$ cat src/rtl/fpu_dispatch.sv
// Issue/collect front end for fixed-latency FPU units: reserves each unit's
// writeback cycle in a latency-indexed slot pipeline and returns tagged results.
module fpu_dispatch #(
    parameter int LAT0 = 1,
    parameter int LAT1 = 1,
    parameter int LAT2 = 3,
    parameter int LAT3 = 4
) (
    input  logic        sys_clk,
    input  logic        rstn,
    input  logic        req_valid,
    output logic        req_ready,
    input  logic [1:0]  req_op,
    input  logic [31:0] req_x1,
    input  logic [31:0] req_x2,
    input  logic [4:0]  req_rd,
    output logic [3:0]  unit_valid,
    output logic [31:0] unit_x1,
    output logic [31:0] unit_x2,
    input  logic [31:0] u0_y,
    input  logic [31:0] u1_y,
    input  logic [31:0] u2_y,
    input  logic [31:0] u3_y,
    input  logic [3:0]  u_out_valid,
    output logic        wb_valid,
    output logic [31:0] wb_data,
    output logic [4:0]  wb_rd,
    output logic        proto_err
);

    localparam logic [2:0] L0 = 3'(LAT0);
    localparam logic [2:0] L1 = 3'(LAT1);
    localparam logic [2:0] L2 = 3'(LAT2);
    localparam logic [2:0] L3 = 3'(LAT3);

    // slot[i] describes the unit output expected i-1 cycles from now
    logic [8:1]      busy,  busy_n;
    logic [8:1][1:0] sunit, sunit_n;
    logic [8:1][4:0] srd,   srd_n;
    logic [9:1]      busy_ext;

    logic [2:0]  req_lat;
    logic [3:0]  chk_idx, wr_idx;
    logic        accept;
    logic [3:0]  exp_mask;
    logic        hit, missing, spurious;
    logic [31:0] y_sel;
    logic [3:0]  rel_cnt;

    always_comb begin
        case (req_op)
            2'd0:    req_lat = L0;
            2'd1:    req_lat = L1;
            2'd2:    req_lat = L2;
            default: req_lat = L3;
        endcase
    end

    // slot[9] does not exist; it reads as free so the longest latency is legal
    assign busy_ext  = {1'b0, busy};
    assign chk_idx   = {1'b0, req_lat} + 4'd2;
    assign wr_idx    = {1'b0, req_lat} + 4'd1;
    assign req_ready = rstn & ~busy_ext[chk_idx];
    assign accept    = req_valid & req_ready;

    always_comb begin
        busy_n  = {1'b0, busy[8:2]};
        sunit_n = {2'b00, sunit[8:2]};
        srd_n   = {5'b00000, srd[8:2]};
        if (accept) begin
            busy_n[wr_idx]  = 1'b1;
            sunit_n[wr_idx] = req_op;
            srd_n[wr_idx]   = req_rd;
        end
    end

    always_comb begin
        case (sunit[1])
            2'd0:    y_sel = u0_y;
            2'd1:    y_sel = u1_y;
            2'd2:    y_sel = u2_y;
            default: y_sel = u3_y;
        endcase
    end

    assign exp_mask = busy[1] ? (4'b0001 << sunit[1]) : 4'b0000;
    assign hit      = |(u_out_valid & exp_mask);
    assign missing  = busy[1] & ~hit;
    // stray outputs from operations discarded by reset are ignored for 8 cycles
    assign spurious = rel_cnt[3] & (|(u_out_valid & ~exp_mask));

    always_ff @(posedge sys_clk) begin
        if (!rstn) begin
            busy       <= '0;
            sunit      <= '0;
            srd        <= '0;
            unit_valid <= 4'b0000;
            unit_x1    <= 32'h0;
            unit_x2    <= 32'h0;
            wb_valid   <= 1'b0;
            wb_data    <= 32'h0;
            wb_rd      <= 5'h0;
            proto_err  <= 1'b0;
            rel_cnt    <= 4'd0;
        end else begin
            busy       <= busy_n;
            sunit      <= sunit_n;
            srd        <= srd_n;
            unit_valid <= accept ? (4'b0001 << req_op) : 4'b0000;
            if (accept) begin
                unit_x1 <= req_x1;
                unit_x2 <= req_x2;
            end
            wb_valid <= busy[1];
            if (busy[1]) begin
                wb_data <= hit ? y_sel : 32'h0;
                wb_rd   <= srd[1];
            end
            if (missing | spurious) proto_err <= 1'b1;
            if (!rel_cnt[3]) rel_cnt <= rel_cnt + 4'd1;
        end
    end

endmodule

$ cat config.mk
export PLATFORM = ihp-sg13g2
export DESIGN_NAME = fpu_dispatch
export DESIGN_NICKNAME = d
export VERILOG_FILES = /design/src/rtl/fpu_dispatch.sv
export SDC_FILE = /design/constraint.sdc
export NUM_CORES = 1
export LEC_CHECK = 0
export ABC_AREA = 0
export BUFFER_PORTS_ARGS = -buffer_cell sg13g2_buf_2
export CORE_MARGIN = 25
export CORE_UTILIZATION = 49
export CTS_CLUSTER_DIAMETER = 80
export DETAILED_ROUTE_END_ITERATION = 8
export GPL_TIMING_DRIVEN = 0
export PLACE_DENSITY = 0.9
export SLEW_MARGIN = 20
export SYNTH_ARGS = -nofsm -noshare
export SYNTH_HDL_FRONTEND = slang
export SYNTH_SLANG_ARGS = --single-unit
$ cat constraint.sdc
create_clock -name sys_clk -period 1.3 [get_ports sys_clk]
set_input_delay 0.065 -clock sys_clk [delete_from_list [all_inputs] [get_ports sys_clk]]
set_output_delay 0.065 -clock sys_clk [all_outputs]
set_load 0.05 [all_outputs]
# Word-level counts from Yosys, hierarchy flattened
# Cells that the tools add are included.
# totals
ff_bits	175
latch_bits	0
mem_bits_rw	0
rom_bits	0
wordCells	75
n_memories	0
# classes
n_addsub	3
multipliers	0
n_div	0
magnitude_cmp	3
eq_ne	4
shifts	2
n_mux	18
bitwise_logic	11
reduce_logical	7
# ops
op	n
$pmux 32 s3	1
$bwmux 40	1
$mux 35	1
$mux 32	1
$demux 5 s4	1
$bwmux 16	1
$mux 14	1
$lt 4x5->1 const B	2
$and 4x4->4	2
$demux 2 s4	1
$mux 4	2
$or 7x8->8	1
$reduce_or 4->1	2
$shl 1x2->4 const A	2
$mux 7	1
$pmux 3 s2	1
$mux 5	1
$add 3x1->4 const B	1
$add 3x2->4 const B	1
$add 4x1->4 const B	1
$and 1x1->1	4
$bmux 1 s4	1
$demux 1 s4	1
$eq 2x1->1 const B	2
11 further kinds	15

# Longest topological paths before layout
# Gate-level depths: netlist of run 1.
# depth
ltp_word	10
mapped_depth	6
ltp_nobuf	4

# Worst setup path before layout of run 1
# Ideal clock, no wire load.
# synth_timing
kind	reg2reg
startpoint	register busy[3] in the netlist's numbering
endpoint	register unit_x2[4]
t_arrival_ns	0.833
slack_ns	0.350
path_stages_with_launch	7
path_buffers	2
period_less_slack_ns	0.950
path_cell_list	dfrbpq_1 -> nand2b_1 -> nand4_1 -> buf_8 -> buf_16 -> mux2_1 -> and2_1
# synth_between
elab_chain_cells	5
# synth_lines
item	line	source
start, declared	37	logic [8:1] busy, busy_n;
start signal, assigned	106	busy <= busy_n;
$bmux 1 s4	63	assign req_ready = rstn & ~busy_ext[chk_idx];
$mux 1 (not written as such)	63	
$not 1->1	63	
$and 1x1->1	63	
$and 1x1->1	64	assign accept = req_valid & req_ready;
end signal, assigned	112	unit_x2 <= req_x2;
end, declared	19	output logic [31:0] unit_x2,
# Every way passes these cells. The select of a mux whose other input is x is not followed.
# A chain may end at the register's enable or synchronous reset.

# Final worst setup path of run 1
# layout_timing
startpoint	register busy[3] in the netlist's numbering
endpoint	register unit_x1[9]
# layout_between
elab_chain_cells	5
# layout_lines
item	line	source
$bmux 1 s4	63	
$mux 1 (not written as such)	63	
$not 1->1	63	
$and 1x1->1	63	
$and 1x1->1	64	
end signal, assigned	111	unit_x1 <= req_x1;
end, declared	18	output logic [31:0] unit_x1,
# Every way passes these cells. The select of a mux whose other input is x is not followed.

==> summary.txt, run 1 <==
Run status
  • Status: finished, violations left
  • Failing checks: max-fanout violations, negative setup slack

Global routing
  • GR Util All Layers: around an eighth
  • Antenna violations before repair: 0
  • First-pass GRT wire length: 58700 microns
  • Total grt overflow: 0
  • Number of global-route vias before repair: slightly below 7000
  • Largest net degree at the start of global routing: 17

STA
  • Slew HR: 89.6%
  • Min Tclk post-route: 1320 ps
  • Final worst slack: -16.7 ps
  • Worst Skew: 10.6 ps
  • Max-fanout violation count: 1
  • Actual slew at the worst max-slew pin: 260 ps
  • Slew Limit Fails: 0
  • Final hold slack: 27.0 ps
  • Tcrit/Tclk final: 101%
  • Final hold viol count: 0
  • Final setup violation count: 1
  • Fmax: 759 MHz
  • Setup TNS Final: -16.7 ps

Critical path
  • Cells along the critical path: nand2b_1 > nand4_1 > buf_8 > buf_16 > buf_16 > buf_4 > mux2_1 > and2_1
  • Delay-heaviest family, CP: buffers and inverters
  • Crit path largest cell delay: 200 ps
  • Critical Path RT: 1540 ps
  • Critical path type: reg2reg
  • Crit path launch type: register
  • Setup slack, reg-to-reg: -20 ps
  • Worst path bufs/invs: 4
  • Most used cell, CP: buf_16
  • Critical R2R Capture: unit_x1[9]
  • Worst r2r src: busy[3]
  • Critical path's slowest cell: nand4_1
  • Crit. End Element: register
  • CP max FO: 8
  • R2r worst-path depth: 8
  • Worst Path Arrival: 1560 ps

Clock network
  • Worst-path clk slew: 30 ps
  • CTS max path bufs: 3
  • Clock sinks: 147
  • Num CTS Buffers: between 40 and 50
  • H-tree levels: 5
  • CTS tree: built
  • CTS root buf: buf_8
  • Worst skew pair latency: 370 ps

Routing
  • DR vias: 6749
  • Vias/cell: between 5 and 6
  • Final ANT Viol Nets: 0
  • DRT Pass-1 Iters: 5
  • Metal2 WL: 22000 microns
  • 1st-iter DRT viols: 620
  • Avg WL per Cell: roughly 36 microns
  • Metal4 wire length: 2370 microns
  • Final wirelength: 43000 microns
  • DR WL Metal3: 18700 microns
  • # DRC: 0

Hold path
  • Min-Delay Startpoint: u_out_valid[1]
  • Hold Crit Depth: 4
  • Worst Hold Endpoint: proto_err
  • Hold crit path type: in2reg

Cells and area
  • Register area: 7200 sq um
  • Layout cell share with drive strength beyond 1: 34.1%
  • Area growth syn-to-layout: 56.2%
  • Ant diodes: 0
  • Nets: 1388
  • Final core occ: 78.1%
  • Layout Cells excl Fill: 1193
  • Multi-input logic area: 4790 sq um
  • Filler cells: roughly 900

Floorplanning
  • Row cnt: 42
  • Initial Utilization: 50.0%
  • Die span in y: roughly 210 microns
  • Core footprint: 25500 sq um
  • Die span in x: 211 microns
  • Num tapcells: 0
  • I/O pin count: between 300 and 400
  • Die area: 44600 sq um

Synthesis
  • Distinct cells, synth: 31
  • Syn_area_per_cell: 22.9 sq um
  • Synth Cell Area: between 10000 and 15000 sq um
  • Syn. warnings: 1
  • Sequential fraction of the synthesis area: 56.6%
  • Post-Synthesis Cells: 555
  • Synth Register Bits: 147
  • Ys flop type: dfrbpq_1

Placed design
  • Worst slack, placed: -517 ps
  • Hpwl dp: around 28000 microns
  • IO buf count: 313
  • Routability cong.: 0.658
  • Placed cell count: 1052

Flow run
  • Max-Cap Viols: 0

Power and ir drop
  • Max IR drop VDD: 0.0179 V
  • Power Density: 654 nW/um^2
  • Leakage: 554 nW
[cells in the mapped netlist (6+ instances only)]
library cell,count,share of area [%]
a21oi_1,39,2.8
and2_1,91,6.5
buf_1,19,1.1
buf_16,6,2.1
buf_2,7,0.50
buf_8,8,1.5
dfrbpq_1,147,57
inv_1,6,0.26
mux2_1,67,9.5
mux4_1,33,9.9
nand2_1,23,1.3
nor2_1,38,2.2
nor2b_1,35,2.5
o21ai_1,9,0.64
[where the power goes]
| part | internal (W) | total [W] | switching, W |
|---|---|---|---|
| logic | 0.000638 | 0.00127 | 0.000630 |
| registers | 0.00631 | 0.00637 | 0.0000586 |
| clock network | 0.00368 | 0.00538 | 0.00170 |
[how the worst max path moves through the flow]
stage / start / endpoint / slack, ps / cells past startpoint
global route: busy[5] / unit_x1[9] / -60 / 8
floorplan: busy[3] / unit_x2[4] / 350 / 6
CTS: sunit[1] / wb_data[15] / 5 / 8
global placement: sunit[0] / wb_data[0] / 270 / 6
detailed placement: req_op[0] / unit_x2[8] / -520 / 9
finish: busy[3] / unit_x1[9] / -20 / 8
[kinds of logic (layout without fill, tap and decap cells)]
kind of cell	Yosys count	after routing	synth area share, %
xor+xnor	2	2	0.228
mux	103	103	19.9
simple gates	204	204	14.0
compound gates	49	49	3.51
other cells	1	147	0.0570
flops	147	147	56.6
buf+inv	49	541	5.74
[sequential cells by signal, summed over array words and instances, names as in the netlist]
register / flops
wb_valid: 1
wb_rd: 5
sunit: 6
unit_valid: 4
unit_x2: 32
busy: 5
rel_cnt: 4
wb_data: 32
srd: 25
unit_x1: 32
proto_err: 1
[cell type report]
type                       count  area share, %
clock inverter                13          0.356
multi-input combinational    358           24.1
inverter                       7          0.201
timing repair buffer         430           22.7
tie                          147           5.36
sequential                   147           36.2
buffer                        42           3.50
clock buffer                  49           7.56
[worst register-to-register path, delay by kind of cell, from the launching register on]
family | cells | stage delay, ps
DFF | 1 | 190
buffers and inverters | 4 | 430
muxes | 1 | 180
and+or+nand+nor | 3 | 390
[placed cells by master, fill, tap and decap left out]
cell type,count
mux4_1,33
nor3_1,1
a21oi_1,39
dlygate4sd2_1,2
dlygate4sd3_1,70
nor4_2,1
and3_1,1
buf_1,48
or2_1,2
nor2b_1,35
buf_16,23
nand2b_1,3
tiehi,147
nand3_1,1
buf_2,322
mux2_1,67
buf_4,10
inv_2,1
a22oi_1,1
and2_1,91
mux2_2,3
inv_1,19
nand3b_1,2
dfrbpq_2,1
nand2_1,23
nand4_1,3
o21ai_1,9
nor2_1,38
xnor2_1,1
or3_1,1
buf_8,46
xor2_1,1
and4_1,2
dfrbpq_1,146
[stage by stage]
stage	area, sq um	power (W)
detailed placement	16900	0.00741
floorplan	13800	0.00700
finish	19900	0.0130
global placement	16600	0.00736
CTS	19700	0.0128
global route	19900	0.0133
[layer usage]
layer   GRT usage (%)  part of all wire, %
Metal4          0.499                  5.5
Metal3           18.8                   43
Metal5              0                    0
Metal2           30.2                   51
[timing repair]
action	4_1_cts	5_1_grt
hold buffers	72	0
pin swaps	1	2
gates resized for setup	20	19
setup endpoints to repair	91	74
setup buffers	0	7
cloned	0	0
endpoints found under the hold margin	84	0
No activity file was read; power rests on OpenSTA's default activity.
==> run 2, diff against run 1 <==
Settings changed: SETUP_SLACK_MARGIN set to 0.3.
==> run 2 against run 1 <==
Against the previous run:
- the flow finishes with violations (max-fanout violations)
- sequential share of layout area down 1.9 points
- routed wire length up 8.8%
- worst hold slack better by 19 ps
- critical endpoint is now unit_x1[21]
- power up 1.6%
- sequential cell count unchanged
- highest routed layer is now Metal5
==> summary.txt, run 2 (synthesis results as in run 1) <==
Run status
  • Status: finished, violations left
  • Failing checks: max-fanout violations

Routing
  • Top Layer Used: Metal5
  • DRT Pass-1 Iters: 5
  • Final ANT Viol Nets: 0
  • Metal2 WL: 23700 microns
  • DR vias: 7069
  • Metal4 wire length: about 2700 microns
  • Vias/cell: 5.80
  • 1st-iter DRT viols: 593
  • DR WL Metal3: 20300 microns
  • Avg WL per Cell: ~38 microns
  • # DRC: 0
  • Final wirelength: 46800 microns

Floorplanning
  • Core footprint: 25500 sq um
  • Num tapcells: 0
  • Die area: roughly 45000 sq um
  • Die span in y: 211 microns
  • Initial Utilization: 50.0%
  • I/O pin count: around 310
  • Die span in x: 211 microns
  • Row cnt: 42

Cells and area
  • Layout cell share with drive strength beyond 1: 39.5%
  • Regs by FF count: unit_x1 x32, unit_x2 x32, wb_data x32
  • Final core occ: 82.5%
  • Ant diodes: 0
  • Nets: 1414
  • Filler cells: 783
  • Area growth syn-to-layout: 65.0%
  • Commonest non-fill, non-tap cell in the layout: buf_2
  • Commonest non-fill, non-tap cells in the layout: buf_2 (323), tiehi (147), dfrbpq_1 (143)

Placed design
  • IO buf count: 313
  • Hpwl dp: ~28000 microns
  • Routability cong.: 0.658

Critical path
  • Worst r2r src: busy[5]
  • Critical path type: reg2reg
  • Critical R2R Capture: unit_x1[21]
  • Worst Path Arrival: 1460 ps
  • Crit path launch type: register
  • R2r worst-path depth: 8
  • Setup slack, reg-to-reg: between 70 and 80 ps
  • Crit. End Element: register
  • Crit path capture: unit_x1[21]
  • CP max FO: 8
  • Worst setup startpoint: busy[5]
  • Critical Path RT: 1540 ps

STA
  • Fmax: 816 MHz
  • Slew HR: between 90 and 100%
  • Final hold viol count: 0
  • Tcrit/Tclk final: 94.3%
  • Worst Skew: 6.94 ps
  • Actual slew at the worst max-slew pin: roughly 250 ps
  • Final setup violation count: 0
  • Setup TNS Final: 0 ps
  • Slew Limit Fails: 0
  • Min Tclk post-route: 1230 ps
  • Unrepaired setup endpoints after global routing: true
  • Max-fanout violation count: 1

Clock network
  • CTS root buf: buf_8
  • Worst-path clk slew: 30 ps
  • Clock sinks: between 100 and 150
  • Worst skew pair latency: 370 ps
  • CTS max path bufs: 3
  • H-tree levels: 5
  • Num CTS Buffers: 49
  • CTS tree: built

Power and ir drop
  • Leakage: around 520 nW
  • Design Power: 0.0132 W
  • Max IR drop VDD: 0.0139 V
  • Power Density: 629 nW/um^2

Global routing
  • Antenna violations before repair: 0
  • Largest net degree at the start of global routing: 17
  • Number of global-route vias before repair: 7219
  • GR Util All Layers: between 10% and 20%
  • First-pass GRT wire length: 62300 microns
  • Total grt overflow: 0

Hold path
  • Hold Crit Depth: 4
  • Hold crit path type: in2reg

Flow run
  • Max-Cap Viols: 0
==> run 2: cell types whose count changed in the layout (fill, tap and decap cells not counted), moves of 3 or more <==
| cell | change |
|---|---|
| nor2_1 | -31 |
| a21oi_2 | +12 |
| nor2_2 | +31 |
| buf_4 | -3 |
| dfrbpq_2 | +3 |
| buf_8 | +13 |
| buf_16 | +14 |
| dlygate4sd3_1 | +3 |
| dfrbpq_1 | -3 |
| a21oi_1 | -12 |
==> run 2: routing by layer <==
metal,GRT usage (%),vias up
Metal1,-,3224
Metal2,31.7,3492
Metal3,19.9,343
Metal4,1.02,10
Metal5,0,-
==> run 2: through the flow <==
step	hold slack, ps	std cells	cell area (sq um)	worst slack, ps
finish	45.9	1219	21000	74.5
global route	36.0	1219	21000	58.0
CTS	12.2	1208	20700	143
detailed placement	239	1052	16900	-517
global placement	240	1014	16600	272
floorplan	118	701	13800	350
==> run 2: where the power goes <==
part,internal (W),switching (W)
clock network,0.00368,0.00175
registers,0.00631,0.0000611
logic,0.000737,0.000683
total,0.0107,0.00249
==> run 2: worst min-delay path by stage <==
stage                   start       endpoint  slack (ps)
6_report       u_out_valid[3]      proto_err          50
5_1_grt        u_out_valid[1]      proto_err          40
4_1_cts             req_op[1]  unit_valid[0]          10
3_5_place_dp        req_rd[0]        srd[20]         240
3_3_place_gp        req_rd[3]        srd[23]         240
2_1_floorplan       req_op[0]  unit_valid[0]         120
==> run 2: cell type report <==
type / count / area (sq um) / share of cell area [%]
clock buffers: 49 / 1500 / 7.16
repair buffers: 456 / 5370 / 25.6
tie cells: 147 / 1070 / 5.08
clock inverters: 13 / 70.8 / 0.337
flip-flops and latches: 147 / 7210 / 34.3
multi-input cells: 358 / 4980 / 23.7
plain buffers: 42 / 764 / 3.64
inverters: 7 / 39.9 / 0.190
==> run 2: critical path, cell delays in order, from the launching register on <==
cell and delay, ps:
dfrbpq_2 190, nand3b_1 80, nand4_1 150, buf_8 130, buf_16 90, buf_16 80
buf_8 70, mux2_1 170, and2_1 140
==> run 2: repair_timing <==
item                       in CTS  in global routing
pin swaps                      30                  8
hold buffers                   73                  0
hold endpoints to repair       84                  0
setup endpoints to repair     105                123
setup buffers                  21                 11
gates resized for setup       123                 35
